**config.mk**
```make
export PLATFORM = ihp-sg13g2
export DESIGN_NAME = xor_frame_checksum_flat
export DESIGN_NICKNAME = d
export VERILOG_FILES = /design/src/rtl/xor_frame_checksum_if.sv /design/src/rtl/xor_frame_checksum.sv /design/src/flat_wrapper.sv
export SDC_FILE = /design/constraint.sdc
export NUM_CORES = 1
export LEC_CHECK = 0
export ABC_AREA = 1
export ABC_CLOCK_PERIOD_IN_PS = 1400
export BUFFER_PORTS_ARGS = -buffer_cell sg13g2_buf_2
export CAP_MARGIN = 20
export CORE_MARGIN = 20
export CORE_UTILIZATION = 46
export DETAILED_ROUTE_END_ITERATION = 10
export HOLD_SLACK_MARGIN = 0.06
export PLACE_DENSITY = 0.71
export SETUP_SLACK_MARGIN = 0.02
export SYNTH_ARGS = -nofsm -noshare
export SYNTH_HDL_FRONTEND = slang
export SYNTH_SLANG_ARGS = --single-unit
```
**constraint.sdc**
```tcl
create_clock -name clock -period 1.4 [get_ports clock]
set_clock_uncertainty 0.15 [all_clocks]
set_input_delay 0.07 -clock clock [delete_from_list [all_inputs] [get_ports clock]]
set_output_delay 0.07 -clock clock [all_outputs]
set_load 0.05 [all_outputs]
```
**src/rtl/xor_frame_checksum_if.sv**
```systemverilog
`default_nettype none
// Beat stream in, per-beat XOR and frame summary out, for xor_frame_checksum.
// The master is the source/sink side; the slave is the checksum block.
interface xor_frame_checksum_if #(
  parameter int NR_OF_INPUTS  = 2,
  parameter int NR_OF_BITS    = 8,
  parameter int MAX_FRAME_LEN = 16
);
  localparam int CW = $clog2(MAX_FRAME_LEN + 1);

  logic [NR_OF_INPUTS*NR_OF_BITS-1:0] in_data;
  logic                               in_valid;
  logic                               in_last;
  logic                               in_ready;
  logic [NR_OF_BITS-1:0]              word_xor;
  logic                               word_valid;
  logic [NR_OF_BITS-1:0]              sum_data;
  logic                               sum_parity;
  logic [CW-1:0]                      sum_count;
  logic                               sum_overflow;
  logic                               sum_valid;
  logic                               sum_ready;

  modport master (
    output in_data, in_valid, in_last, sum_ready,
    input  in_ready, word_xor, word_valid, sum_data, sum_parity,
           sum_count, sum_overflow, sum_valid
  );

  modport slave (
    input  in_data, in_valid, in_last, sum_ready,
    output in_ready, word_xor, word_valid, sum_data, sum_parity,
           sum_count, sum_overflow, sum_valid
  );
endinterface
`default_nettype wire

```
**src/rtl/xor_frame_checksum.sv**
```systemverilog
`default_nettype none
// xor_frame_checksum: bubbled XOR across NR_OF_INPUTS words per beat, accumulated
// into a per-frame checksum/parity/count summary delivered over valid/ready.
module xor_frame_checksum #(
  parameter int          NR_OF_INPUTS  = 2,
  parameter int          NR_OF_BITS    = 8,
  parameter logic [64:0] BubblesMask   = 65'd1,
  parameter int          MAX_FRAME_LEN = 16
) (
  input wire logic            clock,
  input wire logic            reset,
  xor_frame_checksum_if.slave bus
);
  localparam int CW = $clog2(MAX_FRAME_LEN + 1);

  typedef enum logic [0:0] {
    ACCUM = 1'b0,
    HOLD  = 1'b1
  } state_t;

  state_t                state_q;
  logic                  in_ready_q;
  logic                  word_valid_q;
  logic [NR_OF_BITS-1:0] word_xor_q;
  logic [NR_OF_BITS-1:0] acc_q;
  logic [CW-1:0]         count_q;
  logic [NR_OF_BITS-1:0] sum_data_q;
  logic                  sum_parity_q;
  logic [CW-1:0]         sum_count_q;
  logic                  sum_overflow_q;
  logic                  sum_valid_q;

  logic [NR_OF_BITS-1:0] beat_xor;
  logic [NR_OF_BITS-1:0] acc_d;
  logic [CW-1:0]         count_d;
  logic                  accept;
  logic                  close;

  // Only mask bits below NR_OF_INPUTS are ever consulted.
  always_comb begin
    beat_xor = '0;
    for (int i = 0; i < NR_OF_INPUTS; i++) begin
      beat_xor = beat_xor ^ bus.in_data[i*NR_OF_BITS +: NR_OF_BITS]
                          ^ {NR_OF_BITS{BubblesMask[i]}};
    end
  end

  assign acc_d   = acc_q ^ beat_xor;
  assign count_d = count_q + CW'(1);
  assign accept  = bus.in_valid & in_ready_q;
  assign close   = accept & (bus.in_last | (count_d == CW'(MAX_FRAME_LEN)));

  always_ff @(posedge clock or posedge reset) begin
    if (reset) begin
      state_q        <= ACCUM;
      in_ready_q     <= 1'b0;
      word_valid_q   <= 1'b0;
      word_xor_q     <= '0;
      acc_q          <= '0;
      count_q        <= '0;
      sum_data_q     <= '0;
      sum_parity_q   <= 1'b0;
      sum_count_q    <= '0;
      sum_overflow_q <= 1'b0;
      sum_valid_q    <= 1'b0;
    end else begin
      word_valid_q <= accept;
      if (accept) begin
        word_xor_q <= beat_xor;
      end

      if (state_q == ACCUM) begin
        in_ready_q <= 1'b1;
        if (close) begin
          sum_data_q     <= acc_d;
          sum_parity_q   <= ^acc_d;
          sum_count_q    <= count_d;
          sum_overflow_q <= ~bus.in_last;
          sum_valid_q    <= 1'b1;
          acc_q          <= '0;
          count_q        <= '0;
          in_ready_q     <= 1'b0;
          state_q        <= HOLD;
        end else if (accept) begin
          acc_q   <= acc_d;
          count_q <= count_d;
        end
      end else begin
        // in_ready stays low through the release edge, giving one bubble cycle.
        in_ready_q <= 1'b0;
        if (bus.sum_ready) begin
          sum_valid_q <= 1'b0;
          state_q     <= ACCUM;
        end
      end
    end
  end

  assign bus.in_ready     = in_ready_q;
  assign bus.word_xor     = word_xor_q;
  assign bus.word_valid   = word_valid_q;
  assign bus.sum_data     = sum_data_q;
  assign bus.sum_parity   = sum_parity_q;
  assign bus.sum_count    = sum_count_q;
  assign bus.sum_overflow = sum_overflow_q;
  assign bus.sum_valid    = sum_valid_q;
endmodule
`default_nettype wire

```
**src/flat_wrapper.sv**
```systemverilog
// flat-port wrapper written by rule: the top's interface ports become plain ports
module xor_frame_checksum_flat 
#(
  parameter int          NR_OF_INPUTS  = 2,
  parameter int          NR_OF_BITS    = 8,
  parameter logic [64:0] BubblesMask   = 65'd1,
  parameter int          MAX_FRAME_LEN = 16
)
  (clock, reset, bus_in_data, bus_in_valid, bus_in_last, bus_sum_ready, bus_in_ready, bus_word_xor, bus_word_valid, bus_sum_data, bus_sum_parity, bus_sum_count, bus_sum_overflow, bus_sum_valid);
  xor_frame_checksum_if #(.NR_OF_INPUTS(NR_OF_INPUTS), .NR_OF_BITS(NR_OF_BITS), .MAX_FRAME_LEN(MAX_FRAME_LEN)) bus_i ();
  input wire logic clock;
  input wire logic reset;
  input wire logic [$bits(bus_i.in_data)-1:0] bus_in_data;
  input wire logic [$bits(bus_i.in_valid)-1:0] bus_in_valid;
  input wire logic [$bits(bus_i.in_last)-1:0] bus_in_last;
  input wire logic [$bits(bus_i.sum_ready)-1:0] bus_sum_ready;
  output wire logic [$bits(bus_i.in_ready)-1:0] bus_in_ready;
  output wire logic [$bits(bus_i.word_xor)-1:0] bus_word_xor;
  output wire logic [$bits(bus_i.word_valid)-1:0] bus_word_valid;
  output wire logic [$bits(bus_i.sum_data)-1:0] bus_sum_data;
  output wire logic [$bits(bus_i.sum_parity)-1:0] bus_sum_parity;
  output wire logic [$bits(bus_i.sum_count)-1:0] bus_sum_count;
  output wire logic [$bits(bus_i.sum_overflow)-1:0] bus_sum_overflow;
  output wire logic [$bits(bus_i.sum_valid)-1:0] bus_sum_valid;
  assign bus_i.in_data = bus_in_data;
  assign bus_i.in_valid = bus_in_valid;
  assign bus_i.in_last = bus_in_last;
  assign bus_i.sum_ready = bus_sum_ready;
  assign bus_in_ready = bus_i.in_ready;
  assign bus_word_xor = bus_i.word_xor;
  assign bus_word_valid = bus_i.word_valid;
  assign bus_sum_data = bus_i.sum_data;
  assign bus_sum_parity = bus_i.sum_parity;
  assign bus_sum_count = bus_i.sum_count;
  assign bus_sum_overflow = bus_i.sum_overflow;
  assign bus_sum_valid = bus_i.sum_valid;
  xor_frame_checksum #(.NR_OF_INPUTS(NR_OF_INPUTS), .NR_OF_BITS(NR_OF_BITS), .BubblesMask(BubblesMask), .MAX_FRAME_LEN(MAX_FRAME_LEN)) u_core (.clock(clock), .reset(reset), .bus(bus_i));
endmodule
```
==> results.py, run 1 <==
metrics = {
    "cts": {
        "clkTransAtPathRegs_ps": 40,
        "sink_count": 40,
        "cts_tree": "done",
        "clock_tree.buffer_depth": 2,
        "insertion_delay_ps": 220,
        "cts_max_level": 3,
        "cts_root_buffer": "sg13g2_buf_4",
        "cts_inserted_buffers": 9,
    },
    "worst_setup_path": {
        "crit_path_top_delay_cell": "sg13g2_dlygate4sd3_1",
        "endpoint_kind": "flip-flop",
        "critPathMostFrequentCell": "sg13g2_nand2_1",
        "path_max_fanout": 3,
        "critical-path-max-stage-delay_ps": 360,
        "crit_path_required_time_ps": 1360,
        "timing.setup.critical_path_class": "input port to flip-flop",
        "crit_path_cells": "dlygate4sd3_1 -> buf_2 -> xnor2_1 -> buf_1 -> xnor2_1 -> nand2_1 -> nand2_1 -> nand2_1 -> nand2_1 -> nand2_1 -> nand3_1 -> nand2_1",
        "critical_path.startpoint_type": "input port",
        "critPathArrivalTime_ps": 1290,
    },
    "global_route": {
        "grtUsageTotal_pct": 5.577,
        "grt_pass1_vias": 1626,
        "wire_length_of_the_first_global_routing_pass_um": 9835,
        "antenna_found_initial": 0,
        "maximum_number_of_pins_on_one_net_before_global_route_repair": 9,
        "global_route.overflow_total": 0,
    },
    "sta": {
        "max_slew.worst_pin.slew_ps": 222.1,
        "unrepaired_setup_endpoints_after_global_routing": "yes",
        "setup_slack_ps": 75.04,
        "max_clock_freq_ghz": 0.7547,
        "accumulated_negative_setup_slack_ps": 0,
        "setup_viol": 0,
        "final-max-slew-violation-count": 0,
        "relSlewSlack_pct": 91.14,
        "hold_violations": 0,
        "fin_crit_ps": 1325,
        "fanout_violations": 0,
        "min_period_over_period_pct": 94.64,
    },
    "logic_synthesis": {
        "yosys_register_bits": 40,
        "synth.distinct_cells": 24,
        "netlist_instances": 194,
        "synth_largest_type_area_fraction_pct": 55.53,
        "post_synth_instance_area_um2": 3529,
        "most_common_cell_in_the_netlist": "sg13g2_dfrbpq_1",
        "synth_sequential_area_ratio_pct": 55.53,
        "netlist.top_cell.by_area": "sg13g2_dfrbpq_1",
        "ys_top_cells_by_count": "sg13g2_dfrbpq_1, sg13g2_nand2_1, sg13g2_xnor2_1, sg13g2_o21ai_1, sg13g2_inv_1",
        "postSynthNetCount": 215,
        "syn-mean-instance-area_um2": 18.19,
        "ys_warn_count": 1,
        "postSynth.topFlopCell": "sg13g2_dfrbpq_1",
        "main_area_contributors_after_synthesis": "sg13g2_dfrbpq_1, sg13g2_xnor2_1, sg13g2_nand2_1, sg13g2_o21ai_1, sg13g2_mux2_1",
    },
    "power_and_ir_drop": {
        "powerDensity_nw_per_um2": 1072,
        "vdd.ir_drop.worst_mv": 15.52,
        "power.static_leakage_uw": 0.2008,
        "switching_share_pct": 33.91,
        "seqPwrFrac_pct": 50.2,
        "netSwitchingPower_uw": 1640,
        "share_comb_of_total_power_pct": 39.7,
        "power_frac_clock_pct": 10.0,
        "p_int_uw": 3197,
    },
    "floorplan": {
        "die-height_um": 127.6,
        "rows": 22,
        "area_inside_the_core_boundary_um2": 7265,
        "start_util_pct": 48.58,
        "die_area_um2": 16280,
        "fp.dieW_um": 127.6,
        "num_tap_cells": 0,
        "design.portCount": 47,
    },
    "routing": {
        "wirelength_um": 6341,
        "route.antenna.remaining_nets": 0,
        "count_of_unresolved_drc_violations_after_routing": 0,
        "number_of_iterations_in_the_first_detailed_routing_pass": 4,
        "via_count": 1532,
        "drtIter0Drc": 46,
        "via_per_inst": 5.357,
        "wl_per_cell_um": 22.17,
    },
    "cells_and_area": {
        "design_area_um2": 4511,
        "drive_above_1_share_pct": 24.48,
        "final_util_pct": 62.09,
        "syn2layout_area_growth_pct": 27.81,
        "area_of_the_multi_input_gates_um2": 1393,
        "n_antenna_cell": 0,
        "register_area_um2": 1961,
        "final_net_count": 309,
        "count_of_filler_cells_inserted_in_the_layout": 379,
    },
    "worst_hold_path": {
        "holdCritPathClass": "input port to async pin",
    },
    "place": {
        "postPlaceCellArea_um2": 4030,
        "place_hpwl_um": 4718,
        "io_buffer_count": 46,
        "preCtsSetupSlack_ps": 67.18,
        "gp_routability_congestion": 0.4969,
    },
    "run_status": {
        "run_status": "complete, no violations",
    },
    "run": {
        "cap_viol_max_count": 0,
    },
}
[per-layer routing]
layer | up-vias | global-route usage (%) | routed length (um)
Metal5 | - | 0 | 0
Metal4 | 0 | 0 | 87
Metal3 | 8 | 8.885 | 2706
Metal2 | 681 | 14.05 | 3546
Metal1 | 843 | - | -
[through the flow]
step                      hold WS [ps]  cells  power (uW)
after global routing             68.95    286        5082
after CTS                        64.38    281        4864
after floorplan                 -7.292    194        3821
after global placement           60.94    253        4308
after detailed placement         66.82    253        4332
final                            78.91    286        4837
[final timing paths]
check / cells past startpoint / slack [ps] / to / from
worst max-delay path: 12 / 80 / u_core.bus.sum_parity$_DFFE_PP0P_ / bus_in_data[6]
worst min-delay path: 2 / 80 / u_core.count_q[0]$_DFFE_PP0P_ / reset
worst max register to register: 9 / 90 / u_core.bus.sum_count[0]$_DFFE_PP0P_ / u_core.count_q[1]$_DFFE_PP0P_
worst min register to register: 2 / 140 / u_core.bus.sum_count[2]$_DFFE_PP0P_ / u_core.bus.sum_count[2]$_DFFE_PP0P_
max in group asynchronous: 4 / 730 / u_core.bus.word_xor[5]$_DFFE_PP0P_ / reset
min in group clock: 4 / 90 / u_core.bus.sum_data[5]$_DFFE_PP0P_ / bus_in_data[13]
[sequential cells by signal, indices dropped and copies added (netlist names)]
name and count:
u_core.bus.in_ready 1, u_core.state_q 1, u_core.bus.word_xor 8, u_core.bus.sum_valid 1, u_core.bus.sum_overflow 1, u_core.acc_q 8
u_core.bus.sum_data 8, u_core.bus.word_valid 1, u_core.bus.sum_parity 1, u_core.count_q 5, u_core.bus.sum_count 5
[layout make-up]
cell class / instances / share of cell area (%)
inverter: 20 / 2.695
clock buffer: 9 / 2.896
sequential: 40 / 43.48
timing repair buffer: 86 / 20.03
multi-input combinational: 131 / 30.89
[kinds of logic after synthesis]
logic type	after synthesis	synth area share, %
buf+inv	23	4.987
flops	40	55.53
mux	9	4.627
xor+xnor	29	11.93
simple gates	64	15.01
compound gates	29	7.917
[timing repair]
item,in CTS,in global routing
hold buffers,19,0
setup buffers,0,5
endpoints found under the setup margin,0,14
resized for setup,0,2
hold endpoints to repair,13,0
[power by group through the flow]
stage	sequential, uW	combinational, uW	clock (uW)
after CTS	2430	1930	496
after global placement	2440	1870	0
after detailed placement	2460	1880	0
after floorplan	2990	835	0
final	2430	1920	484
after global routing	2470	2080	531
[cells in the final DEF (no fill, tap or decap), drive strengths merged]
| cell | instances |
|---|---|
| nand4 | 1 |
| xnor2 | 28 |
| nand3 | 9 |
| buf | 76 |
| dfrbpq | 40 |
| mux2 | 9 |
| nor2 | 6 |
| inv | 20 |
| nand2b | 2 |
| nand3b | 1 |
| a21oi | 5 |
| a21o | 4 |
| xor2 | 1 |
| nand2 | 40 |
| dlygate4sd3 | 19 |
| o21ai | 19 |
| a22oi | 1 |
| nor3 | 5 |
[critical path, delay by kind of cell]
| kind | cells | cell delay [ps] |
|---|---|---|
| xor+xnor | 2 | 240 |
| buf+inv | 3 | 540 |
| simple gates | 7 | 450 |
Power figures use the tool's default switching activity.
==> run 2: changes to the inputs <==
--- a/config.mk
+++ b/config.mk
@@ -13,8 +13,9 @@
 export CORE_UTILIZATION = 46
 export DETAILED_ROUTE_END_ITERATION = 10
 export HOLD_SLACK_MARGIN = 0.06
-export PLACE_DENSITY = 0.71
+export PLACE_DENSITY_LB_ADDON = 0.2
 export SETUP_SLACK_MARGIN = 0.02
 export SYNTH_ARGS = -nofsm -noshare
 export SYNTH_HDL_FRONTEND = slang
 export SYNTH_SLANG_ARGS = --single-unit
+export TNS_END_PERCENT = 50
==> run 2 against run 1 <==
Fmax is 1.5% lower; highest routed layer unchanged; flip-flop and latch count did not move; total power is 0.27% lower; combinational power hardly changed; non-clock buffer count is the same; cell area rose by 0.20%; sequential share of layout area about the same; count of clock-buffer cells in the layout stayed put; critical path depth down 3; die area is the same; register-to-register slack is essentially flat; global-route usage rose by 0.076 points.
==> results.py, run 2 (synthesized netlist as in run 1, its figures left out) <==
metrics = {
    "floorplan": {
        "num_tap_cells": 0,
        "die_area_um2": 16280,
        "area_inside_the_core_boundary_um2": 7265,
        "die-height_um": 127.6,
        "start_util_pct": 48.58,
        "rows": 22,
        "fp.dieW_um": 127.6,
        "design.portCount": 47,
    },
    "place": {
        "place_hpwl_um": 4659,
        "postPlaceCellArea_um2": 4026,
        "io_buffer_count": 46,
        "gp_routability_congestion": 0.4854,
    },
    "routing": {
        "via_count": 1486,
        "drtIter0Drc": 46,
        "count_of_unresolved_drc_violations_after_routing": 0,
        "route.metal3.wl_um": 2697,
        "number_of_iterations_in_the_first_detailed_routing_pass": 4,
        "wl_metal4_um": 18,
        "route.antenna.remaining_nets": 0,
        "wl_per_cell_um": 21.63,
        "via_per_inst": 5.196,
        "post_route_metal2_wirelength_um": 3468,
        "top_layer": "Metal4",
        "wirelength_um": 6185,
    },
    "cts": {
        "insertion_delay_ps": 230,
        "clkTransAtPathRegs_ps": 40,
        "cts_inserted_buffers": 9,
        "cts_root_buffer": "sg13g2_buf_4",
        "clock_tree.buffer_depth": 2,
        "sink_count": 40,
        "cts_max_level": 3,
        "cts_tree": "done",
    },
    "sta": {
        "final-max-slew-violation-count": 0,
        "accumulated_negative_setup_slack_ps": 0,
        "setup_viol": 0,
        "fin_crit_ps": 1345,
        "relSlewSlack_pct": 90.56,
        "min_period_over_period_pct": 96.04,
        "hold_violations": 0,
        "max_slew.worst_pin.slew_ps": 236.8,
        "unrepaired_setup_endpoints_after_global_routing": "yes",
        "fanout_violations": 0,
        "max_clock_freq_ghz": 0.7437,
    },
    "cells_and_area": {
        "n_antenna_cell": 0,
        "final_net_count": 309,
        "mostFrequentLayoutCell": "sg13g2_buf_2",
        "syn2layout_area_growth_pct": 28.07,
        "drive_above_1_share_pct": 24.48,
        "layout_common_cells": "sg13g2_buf_2, sg13g2_dfrbpq_1, sg13g2_nand2_1",
        "final_util_pct": 62.21,
        "design_area_um2": 4520,
    },
    "worst_hold_path": {
        "hold_path_end": "u_core.bus.sum_data[5]$_DFFE_PP0P_",
        "hold_path_start": "bus_in_data[13]",
        "hold_path_depth": 4,
        "holdCritPathClass": "input port to flip-flop",
    },
    "worst_setup_path": {
        "crit_path_cells": "dlygate4sd3_1 -> buf_2 -> xnor2_1 -> xnor2_1 -> xor2_1 -> xnor2_1 -> nand2_1 -> nand3_1 -> nand2_1",
        "endpoint_kind": "flip-flop",
        "crit-reg2reg-capture": "u_core.bus.sum_data[3]$_DFFE_PP0P_",
        "critical_path.startpoint_type": "input port",
        "number_of_cell_instances_on_the_worst_register_to_register_path": 8,
        "r2r_start": "u_core.count_q[0]$_DFFE_PP0P_",
        "path_max_fanout": 4,
        "crit_path_top_delay_cell": "sg13g2_dlygate4sd3_1",
        "timing.reg2reg.setup_slack_ps": 100,
        "critPathMostFrequentCell": "sg13g2_xnor2_1",
        "crit_path_required_time_ps": 1360,
        "critPathArrivalTime_ps": 1310,
        "timing.setup.critical_path_class": "input port to flip-flop",
        "critical-path-max-stage-delay_ps": 360,
    },
    "global_route": {
        "grtUsageTotal_pct": 5.653,
        "antenna_found_initial": 0,
        "global_route.overflow_total": 0,
        "grt_pass1_vias": 1630,
        "wire_length_of_the_first_global_routing_pass_um": 9864,
        "maximum_number_of_pins_on_one_net_before_global_route_repair": 9,
    },
    "power_and_ir_drop": {
        "vdd.ir_drop.worst_mv": 5.847,
        "power.static_leakage_uw": 0.1982,
        "powerDensity_nw_per_um2": 1067,
    },
    "run_status": {
        "run_status": "complete, no violations",
    },
    "run": {
        "cap_viol_max_count": 0,
    },
}
[run 2: worst max-delay path by stage]
stage | startpoint | end | slack (ps)
4_1_cts | u_core.count_q[0]$_DFFE_PP0P_ | u_core.bus.sum_data[3]$_DFFE_PP0P_ | 70
2_1_floorplan | u_core.bus.in_ready$_DFF_PP0_ | u_core.bus.sum_data[0]$_DFFE_PP0P_ | 60
5_1_grt | bus_in_data[4] | u_core.bus.sum_parity$_DFFE_PP0P_ | 20
3_3_place_gp | u_core.count_q[0]$_DFFE_PP0P_ | u_core.bus.sum_data[3]$_DFFE_PP0P_ | 130
6_report | bus_in_data[8] | u_core.bus.sum_parity$_DFFE_PP0P_ | 60
3_5_place_dp | u_core.count_q[0]$_DFFE_PP0P_ | u_core.bus.sum_data[3]$_DFFE_PP0P_ | 80
[run 2: cell type report]
| cell class | count | area (um2) |
|---|---|---|
| repair buffers | 86 | 910.8 |
| inverters | 20 | 121.6 |
| clock buffers | 9 | 130.6 |
| flip-flops and latches | 40 | 1963 |
| multi-input cells | 131 | 1393 |
| fillers | 394 | 2745 |
[run 2: power by group]
part	switching, uW	internal [uW]
registers	180	2260
clock network	244	235
logic	1200	707
total	1630	3200
[run 2: routing by layer]
metal	global-route usage (%)	vias to the layer above
Metal1	-	849
Metal2	14.05	633
Metal3	9.151	4
Metal4	0	0
Metal5	0	-
[run 2: repair_timing]
action                                  4_1_cts  5_1_grt
endpoints found under the setup margin        0       15
endpoints found under the hold margin        18        0
setup buffers                                 0        2
hold buffers                                 21        0
gates resized for setup                       0        3
[run 2: per-stage QoR]
stage	std cells	hold slack [ps]	setup WS, ps	power (uW)
6_report	286	75.87	55.40	4824
3_3_place_gp	254	72.03	131.9	4306
5_1_grt	286	100.4	15.01	5082
3_5_place_dp	254	75.13	78.07	4324
4_1_cts	284	69.44	73.14	4859
2_1_floorplan	194	-7.292	56.78	3821
[run 2: worst max-delay path, delay by kind of cell]
kind	cells	cell delay, ps
and+or+nand+nor	3	160
buffers and inverters	2	440
xor gates and xnor gates	4	640
==> run 3: changes to the inputs <==
--- a/config.mk
+++ b/config.mk
@@ -14,6 +14,7 @@
 export DETAILED_ROUTE_END_ITERATION = 10
 export HOLD_SLACK_MARGIN = 0.06
 export PLACE_DENSITY_LB_ADDON = 0.2
+export RECOVER_POWER = 50
 export SETUP_SLACK_MARGIN = 0.02
 export SYNTH_ARGS = -nofsm -noshare
 export SYNTH_HDL_FRONTEND = slang
==> run 3 against run 2 <==
Global-route usage is the same; critical path depth unchanged; worst hold slack improved by 6.7 ps; largest cell class unchanged; critical endpoint unchanged; cell area shrank 1.3%; clock power barely moved.
==> results.py, run 3 (synthesized netlist as in run 1, its figures left out) <==
metrics = {
    "cts": {
        "clkTransAtPathRegs_ps": 40,
        "cts_max_level": 3,
        "sink_count": 40,
        "cts_inserted_buffers": 9,
        "cts_root_buffer": "sg13g2_buf_4",
        "clock_tree.buffer_depth": 2,
        "insertion_delay_ps": 230,
        "cts_tree": "done",
    },
    "place": {
        "gp_routability_congestion": 0.4854,
        "io_buffer_count": 46,
        "place_hpwl_um": 4659,
        "preCtsSetupSlack_ps": 78.07,
    },
    "sta": {
        "min_period_over_period_pct": 96.24,
        "setup_slack_ps": 52.64,
        "hold_violations": 0,
        "fin_crit_ps": 1347,
        "fanout_violations": 0,
        "setup_viol": 0,
        "final-max-slew-violation-count": 0,
        "relSlewSlack_pct": 90.67,
        "max_slew.worst_pin.slew_ps": 233.9,
        "accumulated_negative_setup_slack_ps": 0,
        "unrepaired_setup_endpoints_after_global_routing": "yes",
        "max_clock_freq_ghz": 0.7422,
    },
    "routing": {
        "drtIter0Drc": 63,
        "route.antenna.remaining_nets": 0,
        "wl_metal4_um": 19,
        "wirelength_um": 6165,
        "count_of_unresolved_drc_violations_after_routing": 0,
        "wl_per_cell_um": 21.56,
        "number_of_iterations_in_the_first_detailed_routing_pass": 4,
        "route.metal3.wl_um": 2677,
        "via_count": 1477,
        "post_route_metal2_wirelength_um": 3468,
        "via_per_inst": 5.164,
    },
    "global_route": {
        "antenna_found_initial": 0,
        "wire_length_of_the_first_global_routing_pass_um": 9864,
        "maximum_number_of_pins_on_one_net_before_global_route_repair": 9,
        "grtUsageTotal_pct": 5.653,
        "grt_pass1_vias": 1630,
        "global_route.overflow_total": 0,
    },
    "worst_setup_path": {
        "timing.critical_path.max_delay_family": "XOR/XNOR gates",
        "critPathArrivalTime_ps": 1310,
        "timing.setup.critical_path_class": "input port to flip-flop",
        "crit_path_top_delay_cell": "sg13g2_dlygate4sd3_1",
        "crit_path_required_time_ps": 1360,
        "endpoint_kind": "flip-flop",
        "crit_buf_inv": 2,
        "crit_path_cells": "dlygate4sd3_1 -> buf_2 -> xnor2_1 -> xnor2_1 -> xor2_1 -> xnor2_1 -> nand2_1 -> nand3_1 -> nand2_1",
        "critical-path-max-stage-delay_ps": 360,
        "critPathLaunch": "bus_in_data[8]",
        "r2r_start": "u_core.count_q[0]$_DFFE_PP0P_",
        "path_max_fanout": 4,
        "critical_path.startpoint_type": "input port",
        "critPathMostFrequentCell": "sg13g2_xnor2_1",
    },
    "worst_hold_path": {
        "hold_path_start": "bus_in_data[13]",
        "holdCritPathClass": "input port to flip-flop",
    },
    "cells_and_area": {
        "n_antenna_cell": 0,
        "mostFrequentLayoutCell": "sg13g2_buf_1",
        "syn2layout_area_growth_pct": 26.38,
        "layout_common_cells": "sg13g2_buf_1, sg13g2_dfrbpq_1, sg13g2_nand2_1",
        "final_net_count": 309,
        "count_of_filler_cells_inserted_in_the_layout": 405,
        "drive_above_1_share_pct": 14.69,
    },
    "power_and_ir_drop": {
        "powerDensity_nw_per_um2": 1061,
        "seqPwrFrac_pct": 51.3,
        "netSwitchingPower_uw": 1615,
        "vdd.ir_drop.worst_mv": 9.557,
        "switching_share_pct": 34.12,
        "share_comb_of_total_power_pct": 38.6,
        "p_int_uw": 3118,
        "power_frac_clock_pct": 10.1,
        "power.static_leakage_uw": 0.1986,
    },
    "floorplan": {
        "die_area_um2": 16280,
        "area_inside_the_core_boundary_um2": 7265,
        "num_tap_cells": 0,
        "design.portCount": 47,
        "rows": 22,
        "die-height_um": 127.6,
        "fp.dieW_um": 127.6,
        "start_util_pct": 48.58,
    },
    "run": {
        "cap_viol_max_count": 0,
    },
    "run_status": {
        "run_status": "complete, no violations",
    },
}
[run 3: cell count changes in the layout (fill, tap and decap cells not counted)]
cell / previous run / this run
sg13g2_inv_4: 2 / 1
sg13g2_buf_2: 49 / 23
sg13g2_buf_1: 15 / 42
sg13g2_buf_4: 10 / 9
sg13g2_inv_1: 17 / 18
[run 3: cell type report]
cell class	count	area, um2	share of cell area, %
Sequential cell	40	1963	44.02
Timing Repair Buffer	86	856.4	19.20
Clock buffer	9	130.6	2.929
Multi-Input combinational cell	131	1393	31.24
Inverter	20	116.1	2.604
[run 3: final timing paths]
kind                       slack, ps                                   to  cells after the start
setup reg to reg                 100   u_core.bus.sum_data[3]$_DFFE_PP0P_                      8
hold reg to reg                  140   u_core.bus.sum_data[7]$_DFFE_PP0P_                      2
setup / recovery                  50    u_core.bus.sum_parity$_DFFE_PP0P_                      9
hold / removal                    80   u_core.bus.sum_data[5]$_DFFE_PP0P_                      4
max in group asynchronous        270   u_core.bus.word_xor[0]$_DFFE_PP0P_                      5
min in group asynchronous        300  u_core.bus.sum_count[4]$_DFFE_PP0P_                      3
[run 3: layer usage]
layer	track usage, %	vias up	part of all wire [%]
Metal1	-	844	-
Metal2	14.05	627	56
Metal3	9.151	6	43
Metal4	0	0	0.31
Metal5	0	-	0
[run 3: timing repair]
action,4_1_cts,5_1_grt
gates resized for setup,0,3
hold buffers,21,0
endpoints found under the hold margin,18,0
setup endpoints to repair,0,15
setup buffers,0,2
[run 3: power groups by stage]
stage	clock network [uW]	registers [uW]	logic, uW
global route	527	2480	1990
finish	476	2430	1830
CTS	491	2440	1930
global placement	0	2450	1860
detailed placement	0	2460	1870
floorplan	0	2990	835
[run 3: worst reg2reg max path, stage by stage (launching register included)]
cell	delay, ps
sg13g2_dfrbpq_2	210
sg13g2_nand2_2	80
sg13g2_nor3_2	140
sg13g2_nand2_2	70
sg13g2_nand2b_2	40
sg13g2_nand2_2	60
sg13g2_nor2_2	120
sg13g2_buf_2	140
sg13g2_mux2_1	170
[run 3: per-stage QoR]
| step | area [um2] | util (%) | power [uW] | instances | hold WS, ps |
|---|---|---|---|---|---|
| after floorplan | 3529 | - | 3821 | 194 | -7.292 |
| after global placement | 4026 | 55.42 | 4306 | 254 | 72.03 |
| after detailed placement | 4026 | 55.42 | 4324 | 254 | 75.13 |
| after CTS | 4500 | 61.94 | 4859 | 284 | 69.44 |
| after global routing | 4460 | 61.39 | 5000 | 286 | 100.4 |
| final | 4460 | 61.39 | 4733 | 286 | 82.53 |
